**src/rtl/tx_packet_arbiter.sv**
```systemverilog
// Round-robin arbiter sharing one outbound packet path, with inter-packet gap and send watchdog.
// Build option: define TX_ARB_PRIO0_EN to give requester 0 strict priority over the others.
module tx_packet_arbiter #(
  parameter int NUM_REQ        = 3,
  parameter int MESSAGE_LENGTH = 48,
  parameter int GAP_CYCLES     = 4,
  parameter int TIMEOUT_CYCLES = 1024
) (
  input  logic                              clk,
  input  logic                              reset,
  input  logic [NUM_REQ-1:0]                req_valid,
  input  logic [NUM_REQ*MESSAGE_LENGTH-1:0] req_data,
  output logic [NUM_REQ-1:0]                req_ready,
  output logic [MESSAGE_LENGTH-1:0]         tx_data,
  output logic                              tx_valid,
  input  logic                              tx_ready,
  output logic [$clog2(NUM_REQ)-1:0]        grant_id,
  output logic                              busy,
  output logic                              tx_timeout
);

  localparam int IW = $clog2(NUM_REQ);
  localparam int GW = (GAP_CYCLES < 1) ? 1 : $clog2(GAP_CYCLES + 1);
  localparam int TW = $clog2(TIMEOUT_CYCLES + 1);
  localparam logic [GW-1:0] GAP_LAST = GW'((GAP_CYCLES > 0) ? GAP_CYCLES - 1 : 0);
  localparam logic [TW-1:0] TO_LAST  = TW'(TIMEOUT_CYCLES - 1);
  localparam logic [IW-1:0] ID_LAST  = IW'(NUM_REQ - 1);

  typedef enum logic [1:0] {
    ST_IDLE = 2'd0,
    ST_SEND = 2'd1,
    ST_GAP  = 2'd2
  } state_t;

  localparam state_t POST_SEND = (GAP_CYCLES > 0) ? ST_GAP : ST_IDLE;

  state_t                    state_r, state_s;
  logic [IW-1:0]             rr_ptr_r, rr_ptr_s;
  logic [GW-1:0]             gap_cnt_r, gap_cnt_s;
  logic [TW-1:0]             to_cnt_r, to_cnt_s;
  logic [MESSAGE_LENGTH-1:0] tx_data_s, sel_data_s;
  logic                      tx_valid_s, tx_timeout_s;
  logic [IW-1:0]             grant_id_s;

  logic [NUM_REQ-1:0]        cand_s;
  logic                      hi_found_s, lo_found_s, found_s;
  logic [IW-1:0]             hi_idx_s, lo_idx_s, winner_s, ptr_next_s;

  // Winner search: lowest candidate at or above rr_ptr, else lowest candidate overall (wrap).
  always_comb begin
    cand_s     = req_valid;
    hi_found_s = 1'b0;
    hi_idx_s   = '0;
    lo_found_s = 1'b0;
    lo_idx_s   = '0;
`ifdef TX_ARB_PRIO0_EN
    cand_s[0]  = 1'b0;
`endif
    for (int i = NUM_REQ - 1; i >= 0; i--) begin
      lo_idx_s   = cand_s[i[IW-1:0]] ? i[IW-1:0] : lo_idx_s;
      lo_found_s = lo_found_s | cand_s[i[IW-1:0]];
      hi_idx_s   = (cand_s[i[IW-1:0]] && (i[IW-1:0] >= rr_ptr_r)) ? i[IW-1:0] : hi_idx_s;
      hi_found_s = hi_found_s | (cand_s[i[IW-1:0]] && (i[IW-1:0] >= rr_ptr_r));
    end
`ifdef TX_ARB_PRIO0_EN
    if (req_valid[0]) begin
      found_s    = 1'b1;
      winner_s   = '0;
      ptr_next_s = rr_ptr_r;
    end else begin
      found_s    = lo_found_s;
      winner_s   = hi_found_s ? hi_idx_s : lo_idx_s;
      ptr_next_s = (winner_s == ID_LAST) ? '0 : winner_s + IW'(1);
    end
`else
    found_s    = lo_found_s;
    winner_s   = hi_found_s ? hi_idx_s : lo_idx_s;
    ptr_next_s = (winner_s == ID_LAST) ? '0 : winner_s + IW'(1);
`endif
  end

  // Acceptance strobe and selected message; the strobe is suppressed while reset is high.
  always_comb begin
    req_ready  = '0;
    sel_data_s = '0;
    for (int i = 0; i < NUM_REQ; i++) begin
      req_ready[i] = (state_r == ST_IDLE) && !reset && found_s && (winner_s == i[IW-1:0]);
      sel_data_s   = (winner_s == i[IW-1:0]) ? req_data[i*MESSAGE_LENGTH +: MESSAGE_LENGTH]
                                             : sel_data_s;
    end
  end

  // Next-state and next-output logic.
  always_comb begin
    state_s      = state_r;
    rr_ptr_s     = rr_ptr_r;
    gap_cnt_s    = gap_cnt_r;
    to_cnt_s     = to_cnt_r;
    tx_data_s    = tx_data;
    tx_valid_s   = tx_valid;
    grant_id_s   = grant_id;
    tx_timeout_s = 1'b0;
    case (state_r)
      ST_IDLE: begin
        if (found_s) begin
          tx_data_s  = sel_data_s;
          grant_id_s = winner_s;
          rr_ptr_s   = ptr_next_s;
          tx_valid_s = 1'b1;
          to_cnt_s   = '0;
          state_s    = ST_SEND;
        end else begin
          state_s    = ST_IDLE;
        end
      end
      ST_SEND: begin
        // Acceptance has priority over a watchdog expiry in the same cycle.
        if (tx_ready) begin
          tx_valid_s = 1'b0;
          to_cnt_s   = '0;
          gap_cnt_s  = '0;
          state_s    = POST_SEND;
        end else if (to_cnt_r == TO_LAST) begin
          tx_valid_s   = 1'b0;
          tx_timeout_s = 1'b1;
          to_cnt_s     = '0;
          gap_cnt_s    = '0;
          state_s      = POST_SEND;
        end else begin
          to_cnt_s     = to_cnt_r + TW'(1);
        end
      end
      ST_GAP: begin
        if (gap_cnt_r == GAP_LAST) begin
          gap_cnt_s = '0;
          state_s   = ST_IDLE;
        end else begin
          gap_cnt_s = gap_cnt_r + GW'(1);
        end
      end
      default: begin
        tx_valid_s = 1'b0;
        state_s    = ST_IDLE;
      end
    endcase
  end

  // State register.
  always_ff @(posedge clk) begin
    if (reset) begin
      state_r <= ST_IDLE;
    end else begin
      state_r <= state_s;
    end
  end

  // Pointer, counters and registered outputs.
  always_ff @(posedge clk) begin
    if (reset) begin
      rr_ptr_r   <= '0;
      gap_cnt_r  <= '0;
      to_cnt_r   <= '0;
      tx_data    <= '0;
      tx_valid   <= 1'b0;
      grant_id   <= '0;
      tx_timeout <= 1'b0;
    end else begin
      rr_ptr_r   <= rr_ptr_s;
      gap_cnt_r  <= gap_cnt_s;
      to_cnt_r   <= to_cnt_s;
      tx_data    <= tx_data_s;
      tx_valid   <= tx_valid_s;
      grant_id   <= grant_id_s;
      tx_timeout <= tx_timeout_s;
    end
  end

  assign busy = (state_r != ST_IDLE);

endmodule

```
**config.mk**
```make
export PLATFORM = asap7
export DESIGN_NAME = tx_packet_arbiter
export DESIGN_NICKNAME = d
export VERILOG_FILES = /design/src/rtl/tx_packet_arbiter.sv
export SDC_FILE = /design/constraint.sdc
export NUM_CORES = 1
export LEC_CHECK = 0
export ABC_AREA = 1
export CAP_MARGIN = 0
export CORE_MARGIN = 1.5
export CORE_UTILIZATION = 30
export CORNER = TC
export CTS_BUF_LIST = BUFx8_ASAP7_75t_R
export DETAILED_ROUTE_END_ITERATION = 8
export DONT_BUFFER_PORTS = 1
export PLACE_DENSITY = 0.5
export SLEW_MARGIN = 5
export SYNTH_ARGS = -nofsm -noshare
export SYNTH_HDL_FRONTEND = slang
export SYNTH_SLANG_ARGS = --single-unit
```
**constraint.sdc**
```tcl
# times in ps, capacitances in fF
create_clock -name clk -period 290 [get_ports clk]
set_input_delay 43.5 -clock clk [delete_from_list [all_inputs] [get_ports clk]]
set_output_delay 43.5 -clock clk [all_outputs]
set_load 10 [all_outputs]
```
**asap7_excerpts/config.mk**
```make
# Some lines of asap7/config.mk
# A value set with ?= is a default, which the design's own settings replace.
export DONT_USE_CELLS          = *x1p*_ASAP7* *xp*_ASAP7*
export DONT_USE_CELLS          += SDF* ICG*
export PLACE_DENSITY ?= 0.60
export MIN_ROUTING_LAYER       ?= M2
export MIN_CLK_ROUTING_LAYER   ?= M4
export MAX_ROUTING_LAYER       ?= M7
```
**asap7_excerpts/tech.lef**
```lef
# Some lines of asap7/lef/asap7_tech_1x_201209.lef
LAYER M2
  TYPE ROUTING ;
  DIRECTION HORIZONTAL ;
  WIDTH 0.018 ;
  PITCH 0.045 0.036 ;
END M2
LAYER M3
  TYPE ROUTING ;
  DIRECTION VERTICAL ;
  PITCH 0.036 ;
  WIDTH 0.018 ;
END M3
LAYER M4
  TYPE ROUTING ;
  DIRECTION HORIZONTAL ;
  PITCH 0.048 ;
  WIDTH 0.024 ;
END M4
LAYER M5
  TYPE ROUTING ;
  DIRECTION VERTICAL ;
  PITCH 0.048 ;
  WIDTH 0.024 ;
END M5
LAYER M6
  TYPE ROUTING ;
  DIRECTION HORIZONTAL ;
  PITCH 0.064 ;
  WIDTH 0.032 ;
END M6
LAYER M7
  TYPE ROUTING ;
  DIRECTION VERTICAL ;
  PITCH 0.064 ;
  WIDTH 0.032 ;
  TYPE ROUTING ;
  DIRECTION VERTICAL ;
END M7
# Some lines of asap7/lef/asap7sc7p5t_28_R_1x_220121a.lef
SITE asap7sc7p5t
  CLASS CORE ;
  SIZE 0.054 BY 0.270 ;
END asap7sc7p5t
```
**asap7_excerpts/setRC.tcl**
```tcl
# Some lines of asap7/setRC.tcl
# Resistance in kohm and capacitance in fF, per um of wire. Final timing uses extracted values instead.
set_layer_rc -layer M2 -resistance 4.62311E-02 -capacitance 1.84542E-01
set_layer_rc -layer M3 -resistance 3.63251E-02 -capacitance 1.53955E-01
set_layer_rc -layer M4 -resistance 2.03083E-02 -capacitance 1.89434E-01
set_layer_rc -layer M5 -resistance 1.93005E-02 -capacitance 1.71593E-01
set_layer_rc -layer M6 -resistance 1.18619E-02 -capacitance 1.76146E-01
set_layer_rc -layer M7 -resistance 1.25311E-02 -capacitance 1.47030E-01
set_wire_rc -signal -resistance 3.23151E-02 -capacitance 1.73323E-01
set_wire_rc -clock -resistance 5.13971E-02 -capacitance 1.44549E-01
```
**asap7_excerpts/cells.lib**
```liberty
/* Excerpt of the cell library that the flow read, with its values unchanged. Cells: for some kinds
   of gate, the type with the most total area after synthesis of the first run. It also covers part
   of the worst setup path after layout of the first run. Delay tables are given for some arcs of
   that path. Further tables are examples, with their first few index points only. All files have
   the units and conditions of the first. Everything else is left out. */
/* asap7/lib/NLDM/asap7sc7p5t_INVBUF_RVT_TT_nldm_220122.lib.gz */
library (asap7sc7p5t_INVBUF_RVT_TT_nldm_211120) {
  delay_model : table_lookup;
  capacitive_load_unit (1,ff);
  leakage_power_unit : "1pW";
  time_unit : "1ps";
  voltage_unit : "1V";
  input_threshold_pct_fall : 50;
  input_threshold_pct_rise : 50;
  nom_temperature : 25;
  nom_voltage : 0.7;
  output_threshold_pct_fall : 50;
  output_threshold_pct_rise : 50;
  slew_lower_threshold_pct_fall : 10;
  slew_lower_threshold_pct_rise : 10;
  slew_upper_threshold_pct_fall : 90;
  slew_upper_threshold_pct_rise : 90;
  operating_conditions (PVT_0P7V_25C) {
    process : 1;
    temperature : 25;
    voltage : 0.7;
  }
  cell (INVx1_ASAP7_75t_R) {
    area : 0.04374;
    leakage_power () {
      value : 51.1588;
    }
    pin (Y) {
      direction : output;
      function : "!A";
    }
    pin (A) {
      direction : input;
      capacitance : 0.619928;
    }
  }
}
/* asap7/lib/NLDM/asap7sc7p5t_OA_RVT_TT_nldm_211120.lib.gz */
library (asap7sc7p5t_OA_RVT_TT_nldm_211120) {
  cell (OAI21x1_ASAP7_75t_R) {
    area : 0.11664;
    leakage_power () {
      value : 140.085;
    }
    pin (Y) {
      direction : output;
      function : "(!A1 * !A2) + (!B)";
    }
    pin (A1) {
      direction : input;
      capacitance : 1.1124;
    }
    pin (A2) {
      direction : input;
      capacitance : 0.952497;
    }
    pin (B) {
      direction : input;
      capacitance : 1.25069;
    }
  }
}
/* asap7/lib/NLDM/asap7sc7p5t_SEQ_RVT_TT_nldm_220123.lib */
library (asap7sc7p5t_SEQ_RVT_TT_nldm_220123) {
  power_lut_template (passive_power_template_7x1) {
    variable_1 : input_transition_time;
  }
  cell (DFFHQNx1_ASAP7_75t_R) {
    area : 0.2916;
    leakage_power () {
      value : 229.737;
    }
    pin (QN) {
      direction : output;
      function : "IQN";
    }
    pin (CLK) {
      direction : input;
      capacitance : 0.474736;
      internal_power () {
        when : "(!D * !QN)";
        fall_power (passive_power_template_7x1) {
          index_1 ("5, 10, 20");
          values ( \
            "0.573837, 0.570405, 0.564506" \
          );
        }
      }
    }
    pin (D) {
      direction : input;
      capacitance : 0.558822;
    }
    ff (IQN,IQNN) {
      clocked_on : "CLK";
      next_state : "!D";
    }
  }
}
/* asap7/lib/NLDM/asap7sc7p5t_SIMPLE_RVT_TT_nldm_211120.lib.gz */
library (asap7sc7p5t_SIMPLE_RVT_TT_nldm_211120) {
  lu_table_template (delay_template_7x7_x1) {
    variable_1 : input_net_transition;
    variable_2 : total_output_net_capacitance;
  }
  cell (NAND2x1_ASAP7_75t_R) {
    area : 0.08748;
    leakage_power () {
      value : 91.2355;
    }
    pin (Y) {
      direction : output;
      function : "(!A) + (!B)";
    }
    pin (A) {
      direction : input;
      capacitance : 0.990183;
    }
    pin (B) {
      direction : input;
      capacitance : 0.990331;
    }
  }
  cell (NAND2x2_ASAP7_75t_R) {
    area : 0.1458;
    pin (Y) {
      direction : output;
      function : "(!A) + (!B)";
      timing () {
        related_pin : "B";
        timing_sense : negative_unate;
        timing_type : combinational;
        cell_rise (delay_template_7x7_x1) {
          index_1 ("5, 10, 20, 40, 80, 160, 320");
          index_2 ("1.44, 2.88, 5.76, 11.52, 23.04, 46.08, 92.16");
          values ( \
            "8.55846, 11.6375, 17.5814, 29.141, 52.0179, 97.6616, 188.907", \
            "10.295, 13.3457, 19.2224, 30.8196, 53.7091, 99.3381, 190.594", \
            "13.4508, 16.9193, 22.8014, 34.3481, 57.3793, 103.087, 194.19", \
            "17.9853, 22.6464, 30.0821, 42.0118, 64.8345, 110.384, 201.503", \
            "24.4276, 30.8978, 40.9095, 56.0028, 79.8764, 125.16, 216.191", \
            "33.6499, 42.5444, 56.2274, 77.4247, 108.551, 155.981, 247.081", \
            "47.8284, 59.1631, 78.1231, 107.036, 149.713, 212.42, 307.624" \
          );
        }
      }
    }
    pin (A) {
      direction : input;
      capacitance : 1.92205;
    }
    pin (B) {
      direction : input;
      capacitance : 2.03952;
    }
  }
  cell (NOR2x2_ASAP7_75t_R) {
    area : 0.1458;
    pin (Y) {
      direction : output;
      function : "(!A * !B)";
      timing () {
        related_pin : "B";
        timing_sense : negative_unate;
        timing_type : combinational;
        cell_fall (delay_template_7x7_x1) {
          index_1 ("5, 10, 20, 40, 80, 160, 320");
          index_2 ("1.44, 2.88, 5.76, 11.52, 23.04, 46.08, 92.16");
          values ( \
            "7.57852, 10.0167, 14.8267, 24.2517, 43.0262, 80.4816, 155.398", \
            "9.17407, 11.6296, 16.5004, 25.9813, 44.7766, 82.1907, 157.094", \
            "11.8038, 14.945, 20.0166, 29.4381, 48.2054, 85.619, 160.568", \
            "15.4181, 19.7415, 26.3428, 36.6075, 55.2911, 92.6431, 167.442", \
            "20.3562, 26.1443, 35.2838, 48.8873, 69.9344, 107.437, 181.927", \
            "27.1927, 35.0518, 47.4939, 66.1956, 94.2054, 136.107, 210.979", \
            "36.7279, 47.3142, 63.9741, 89.743, 127.333, 184.934, 269.099" \
          );
        }
      }
    }
    pin (A) {
      direction : input;
      capacitance : 1.93079;
    }
    pin (B) {
      direction : input;
      capacitance : 2.05083;
    }
  }
}
```
### The excerpt's cells in the synthesized netlist of the first run

Cells by type:

| library cell | count | area of all instances (µm²) |
|---|---|---|
| DFFHQNx1 | 69 | 20.120 |
| NAND2x1 | 143 | 12.510 |
| OAI21x1 | 63 | 7.348 |
| INVx1 | 94 | 4.112 |
| NAND2x2 | 3 | 0.437 |
| NOR2x2 | 3 | 0.437 |
| types not in the excerpt (20) | 196 | 21.214 |
| total | 571 | 66.179 |

### Worst setup path after layout of the first run, arc by arc

Loads are pin plus wire capacitance. Wire resistance can move a delay away from a plain table lookup.

| start of the path | value |
|---|---|
| path type | reg2out |
| launch clock arrival | 53.4 ps |

Arc by arc:

| library cell | arc | transitions | wire delay to the input (ps) | slew at the input (ps) | fanout | output load (fF) | cell delay (ps) | output arrival (ps) |
|---|---|---|---|---|---|---|---|---|
| DFFHQNx1 | CLK->QN | rise->fall | 0.0 | 15.4 | 4 | 4.05 | 67.4 | 120.7 |
| NAND2x1 | B->Y | fall->rise | 0.3 | 44.0 | 2 | 1.82 | 25.3 | 146.3 |
| NAND2x1 | B->Y | rise->fall | 0.1 | 28.1 | 1 | 2.01 | 16.7 | 163.1 |
| NOR2x2 | A->Y | fall->rise | 0.2 | 20.4 | 1 | 2.09 | 14.8 | 178.0 |
| NAND2x2 | B->Y | rise->fall | 0.2 | 15.3 | 4 | 5.58 | 15.8 | 194.0 |
| NAND2x2 | B->Y | fall->rise | 0.7 | 23.6 | 2 | 2.81 | 17.7 | 212.4 |
| NOR2x2 | B->Y | rise->fall | 0.2 | 21.5 | 2 | 3.10 | 15.4 | 228.0 |
| BUFx6f | A->Y | fall->fall | 0.9 | 26.4 | 1 | 10.41 | 27.8 | 256.7 |

| end of the path | value |
|---|---|
| data arrival time | 257.9 ps |
| data required time | 246.5 ps |
| slack | -11.4 ps |

==> out/metrics.yaml, run 1 <==
route:
  dr_total_vias: 4919
  wl_m4_um: 261
  m3_length_um: 738
  wl_per_cell_um: 2.35
  antenna_left: 0
  wl_m2_um: 676
  routed_wl_mm: 1.79
  first_pass_iters: 4
  first_iter_violations: 64
  drc: 0
  viasPerCell: 6.46
critical_path:
  rr_startpoint: "grant_id[0]$_SDFFE_PP0P_"
  end_kind: "output pin"
  cp.arrival_ps: 258
  cp_cell_sequence: "NAND2x1 > NAND2x1 > NOR2x2 > NAND2x2 > NAND2x2 > NOR2x2 > BUFx6f"
  worstPathRequired_ps: 247
  cp_num_buf_inv: 1
  critical_path_class: "reg2out"
  startpoint_type: "flop"
  cpPeakStageDelay_ps: 67
  startpoint: "grant_id[0]$_SDFFE_PP0P_"
  cp_top_family: "simple AND/OR/NAND/NOR gates"
  crit_slowest_cell: "DFFHQNx1"
  crit_fanout: 4
global_routing:
  m2_usage: 0.137
  track_usage: 0.0668
  grt_start_max_net_pins: 27
  busiest_layer: "M2"
  first_global_vias: 4887
  grt_first_pass_wirelength_mm: 2.67
  grt-ovfl-total: 0
  grt_use_m3: 0.118
  use_m4: 0.0470
synthesis:
  yosys-top-cells-area: "DFFHQNx1 (30%), NAND2x1 (19%), OAI21x1 (11%)"
  synth_seq_area_share: 0.304
  yosys_warnings: 1
  syn_area_um2: 66.2
  syn_inst: 571
  synth_nets: 721
  yosysTopAreaCell: "DFFHQNx1"
  yosysTopAreaCellShare: 0.304
  syn_area_per_cell_um2: 0.116
  synth-seq-cells: 69
  yosys.cell_types.count: 26
  synthArstFlopShare: 0
  synthFlopType: "DFFHQNx1"
cells_and_area:
  layout_common_cells: "NAND2x1 (143), INVx1 (96), DFFHQNx1 (69), OAI21x1 (63), BUFx2 (54)"
  design_area_um2: 77.8
  layoutNonFillerInstCount: 762
  antenna_cells: 0
  final_nets: 799
  areaGrowthSynthToFinish_pct: 17.6
  nFillCells: 987
  drive_gt1_frac: 0.280
  final_common_cell: "NAND2x1"
  fin_util: 0.361
timing:
  finClkSkew_ps: 2.80
  finalSetupViolations: 2
  rsz0062_at_grt: "yes"
  slew_headroom: 0.507
  hold_viol: 0
  worstMarginPinSlew_ps: 158
  finalWorstSetupSlack_ps: -11.4
  finalCritPeriodShare: 1.04
  fin_crit_ps: 301
  holdWs_ps: 6.92
  drv_slew: 0
  timing.fmax_mhz: 3320
floorplan:
  die_h_um: 17.9
  core_area_um2: 216
  io_pins: 206
  die_area_um2: 319
  die_w_um: 17.9
  initial_core_util: 0.307
  rows: 54
status:
  status: "finished with violations"
  violations: "setup timing"
placement:
  routabilityCongestion: 0.544
  dpl_cell_area_um2: 70.2
  dp_hpwl_mm: 1.40
  io_buffers: 0
  placed_cells: 682
hold_path:
  hp-class: "in2reg"
  hp-start: "reset"
power:
  p_int_w: 0.000639
  p_leak_nw: 66.4
  power_density_nw_per_um2: 13900
  p_switching_w: 0.000446
  power.total_w: 0.00109
  ir_worst_vdd_mv: 3.10
  seq_power_share: 0.332
  clockPowerShare: 0.237
  swShare: 0.411
  combPwrFrac: 0.431
clocking:
  clkSinkCount: 69
  htree_levels: 3
  cts_tree: "done"
  root_buffer: "BUFx8"
  clkTransAtPathRegs_ps: 15
  clock_latency_ps: 54
  cts_buffers: 9
  clk_path_buf_depth: 2
job:
  maxCapViolCount: 0
## final timing paths
check | end | slack, ps | cells past startpoint
max | req_ready[0] | -11 | 7
min | to_cnt_r[9]$_SDFFE_PP0P_ | 7 | 2
max reg2reg | tx_data[21]$_SDFFE_PP0P_ | 5 | 7
min reg2reg | to_cnt_r[10]$_SDFFE_PP0P_ | 50 | 1
## cells in the mapped netlist (5+ instances only)
| cell type | instances |
|---|---|
| OAI21x1 | 63 |
| BUFx2 | 19 |
| AOI21x1 | 25 |
| DFFHQNx1 | 69 |
| INVx1 | 94 |
| NAND3x1 | 28 |
| NOR2x1 | 21 |
| NAND2x1 | 143 |
| OA21x2 | 51 |
| AO21x1 | 15 |
| AND2x2 | 8 |
| BUFx6f | 5 |
## power groups by stage
stage	combinational (W)	clock [W]	sequential, W
2_1_floorplan	0.000399	0	0.000368
3_3_place_gp	0.000441	0	0.000369
3_5_place_dp	0.000444	0	0.000369
4_1_cts	0.000468	0.000262	0.000360
5_1_grt	0.000490	0.000273	0.000361
6_report	0.000468	0.000257	0.000360
## cell families (layout without fill, tap and decap cells)
logic type                after synthesis  in the layout  synth area share
and+or+nand+nor                       218            218             0.328
xor gates and xnor gates                3              3           0.00727
AOI/OAI and AO/OA                     157            157             0.259
DFF                                    69             69             0.304
buffers and inverters                 124            207             0.101
## layout make-up
class / count / area, um2 / area share
multi-input combinational: 378 / 39.6 / 0.509
sequential: 69 / 20.1 / 0.259
timing repair buffer: 95 / 8.33 / 0.107
inverter: 96 / 4.24 / 0.0545
tap: 108 / 3.15 / 0.0405
clock buffer: 13 / 2.27 / 0.0292
clock inverter: 3 / 0.131 / 0.00169
## flip-flops by register name, indices dropped and copies added, names as in the netlist
| register | count |
|---|---|
| tx_data | 48 |
| to_cnt_r | 11 |
| gap_cnt_r | 3 |
| grant_id | 2 |
| state_r | 2 |
| rr_ptr_r | 1 |
| tx_timeout | 1 |
| tx_valid | 1 |
## stage by stage
step | setup TNS [ps] | worst slack [ps]
final | -14.2 | -11.4
after global routing | -120 | -24.5
after CTS | -31.3 | -19.8
after detailed placement | 0 | 4.18
after global placement | 0 | 10.5
after floorplan | -44.2 | -4.73
## timing repair
item,CTS,global route
gates resized for setup,6,4
hold buffers,54,0
endpoints found under the setup margin,3,38
pin swaps,4,5
hold endpoints to repair,48,0
setup buffers,4,6
## layer usage
metal / vias to the layer above / part of all wire
M5: 0 / 0.065
M3: 353 / 0.41
M6: 0 / 0
M2: 2513 / 0.38
M1: 1950 / -
M4: 103 / 0.15
M7: - / 0
Note: power is estimated with default switching activity, not from simulation.
==> run 2: changes to the inputs <==
- SKIP_CTS_REPAIR_TIMING: default -> 1
==> run 2 against run 1 <==
  * The flow still finishes with violations (setup timing)
  * Global-route usage decreased by 0.22 points
  * Fmax decreased by 5.3%
  * Sequential cell count unchanged
  * Power increased by 0.57%
  * Clock power about the same
  * Critical path depth unchanged
  * Die area unchanged
==> out/metrics.yaml, run 2 (same netlist as run 1, synthesis figures left out) <==
status:
  status: "finished with violations"
  violations: "setup timing"
cells_and_area:
  layoutNonFillerInstCount: 765
  areaGrowthSynthToFinish_pct: 20.2
  layout_common_cells: "NAND2x1 (122), INVx1 (96), DFFHQNx1 (69), OAI21x1 (63), BUFx2 (55)"
  final_common_cell: "NAND2x1"
  regMostFlops: "tx_data"
  reg_top3: "tx_data (48), to_cnt_r (11), gap_cnt_r (3)"
  drive_gt1_frac: 0.314
  largest_reg_flops: 48
  final_nets: 802
  fin_util: 0.369
  antenna_cells: 0
critical_path:
  rr_startpoint: "grant_id[0]$_SDFFE_PP0P_"
  crit_fanout: 6
  startpoint_type: "flop"
  cpPeakStageDelay_ps: 67
  cp_cell_sequence: "NAND2x1 > NAND2x1 > NOR2x1 > NAND2x2 > NAND2x2 > NOR2x2 > BUFx6f"
  crit_slowest_cell: "DFFHQNx1"
  worstPathRequired_ps: 247
  r2r-end: "tx_data[36]$_SDFFE_PP0P_"
  startpoint: "grant_id[0]$_SDFFE_PP0P_"
  end_kind: "output pin"
  critical_path_class: "reg2out"
  rrSetupSlack_ps: 1
  r2r_cells: 8
  cp.arrival_ps: 275
route:
  drc: 0
  first_iter_violations: 66
  first_pass_iters: 4
  antenna_left: 0
  dr_total_vias: 4954
  routed_wl_mm: 1.80
  viasPerCell: 6.48
  wl_per_cell_um: 2.35
clocking:
  root_buffer: "BUFx8"
  clock_latency_ps: 54
  cts_buffers: 9
  clk_path_buf_depth: 2
  htree_levels: 3
  cts_tree: "done"
  clkTransAtPathRegs_ps: 16
  clkSinkCount: 69
power:
  ir_worst_vdd_mv: 3.14
  p_leak_nw: 69.5
  power_density_nw_per_um2: 13700
  power.total_w: 0.00109
timing:
  worstMarginPinSlew_ps: 150
  hold_viol: 0
  finalSetupViolations: 3
  drv_slew: 0
  finalWorstSetupSlack_ps: -28.2
  fin_crit_ps: 318
  finalCritPeriodShare: 1.10
  rsz0062_at_grt: "yes"
  holdWs_ps: 7.90
  finClkSkew_ps: 2.87
  slew_headroom: 0.530
  timing.fmax_mhz: 3140
  setup-tns-final_ps: -60.7
placement:
  placed_cells: 682
  io_buffers: 0
  dp_hpwl_mm: 1.40
  routabilityCongestion: 0.544
floorplan:
  rows: 54
  die_w_um: 17.9
  die_area_um2: 319
  die_h_um: 17.9
  core_area_um2: 216
  io_pins: 206
  initial_core_util: 0.307
global_routing:
  grt_first_pass_wirelength_mm: 2.57
  first_global_vias: 4565
  grt-ovfl-total: 0
  track_usage: 0.0646
  grt_start_max_net_pins: 29
hold_path:
  hold-path-cell-count: 2
  hp-start: "reset"
  hp-class: "in2reg"
  holdPathEnd: "to_cnt_r[9]$_SDFFE_PP0P_"
job:
  maxCapViolCount: 0
-- run 2: cell types whose count changed in the layout (fill, tap and decap cells not counted), sizes merged --
cell / change
BUF: +3
-- run 2: layout make-up --
class                           instances  area, um2
Multi-Input combinational cell        378       40.8
Inverter                               96       4.24
Clock buffer                           13       2.27
Clock inverter                          3      0.131
Sequential cell                        69       20.1
Timing Repair Buffer                   98       8.91
Tap cell                              108       3.15
Fill cell                             994        136
-- run 2: critical path, delay by kind of cell (launching register included) --
kind | cells | cell delay [ps]
simple gates | 6 | 118
buf+inv | 1 | 31
flops | 1 | 67
-- run 2: power breakdown --
part	switching, W	leakage (nW)	internal, W
Combinational	0.000333	50.9	0.000141
Sequential	0.0000130	15.5	0.000347
Clock	0.000104	3.18	0.000153
-- run 2: worst max path at each step --
stage / end / slack [ps] / cells past startpoint
finish: req_ready[0] / -28 / 7
global route: req_ready[0] / -40 / 7
CTS: req_ready[0] / -44 / 7
detailed placement: tx_data[23]$_SDFFE_PP0P_ / 4 / 7
global placement: tx_data[38]$_SDFFE_PP0P_ / 10 / 7
floorplan: req_ready[0] / -5 / 7
-- run 2: through the flow --
stage	setup WS (ps)	cell area, um2
after floorplan	-4.73	66.4
after global placement	10.5	70.2
after detailed placement	4.18	70.2
after CTS	-43.9	72.6
after global routing	-40.3	79.6
final	-28.2	79.6
-- run 2: per-layer routing --
layer | track usage | vias up | wire, um
M7 | 0 | - | 0
M6 | 0 | 0 | 0
M5 | 0.0275 | 0 | 105
M4 | 0.0511 | 104 | 268
M3 | 0.111 | 359 | 755
M2 | 0.132 | 2535 | 669
M1 | - | 1956 | -
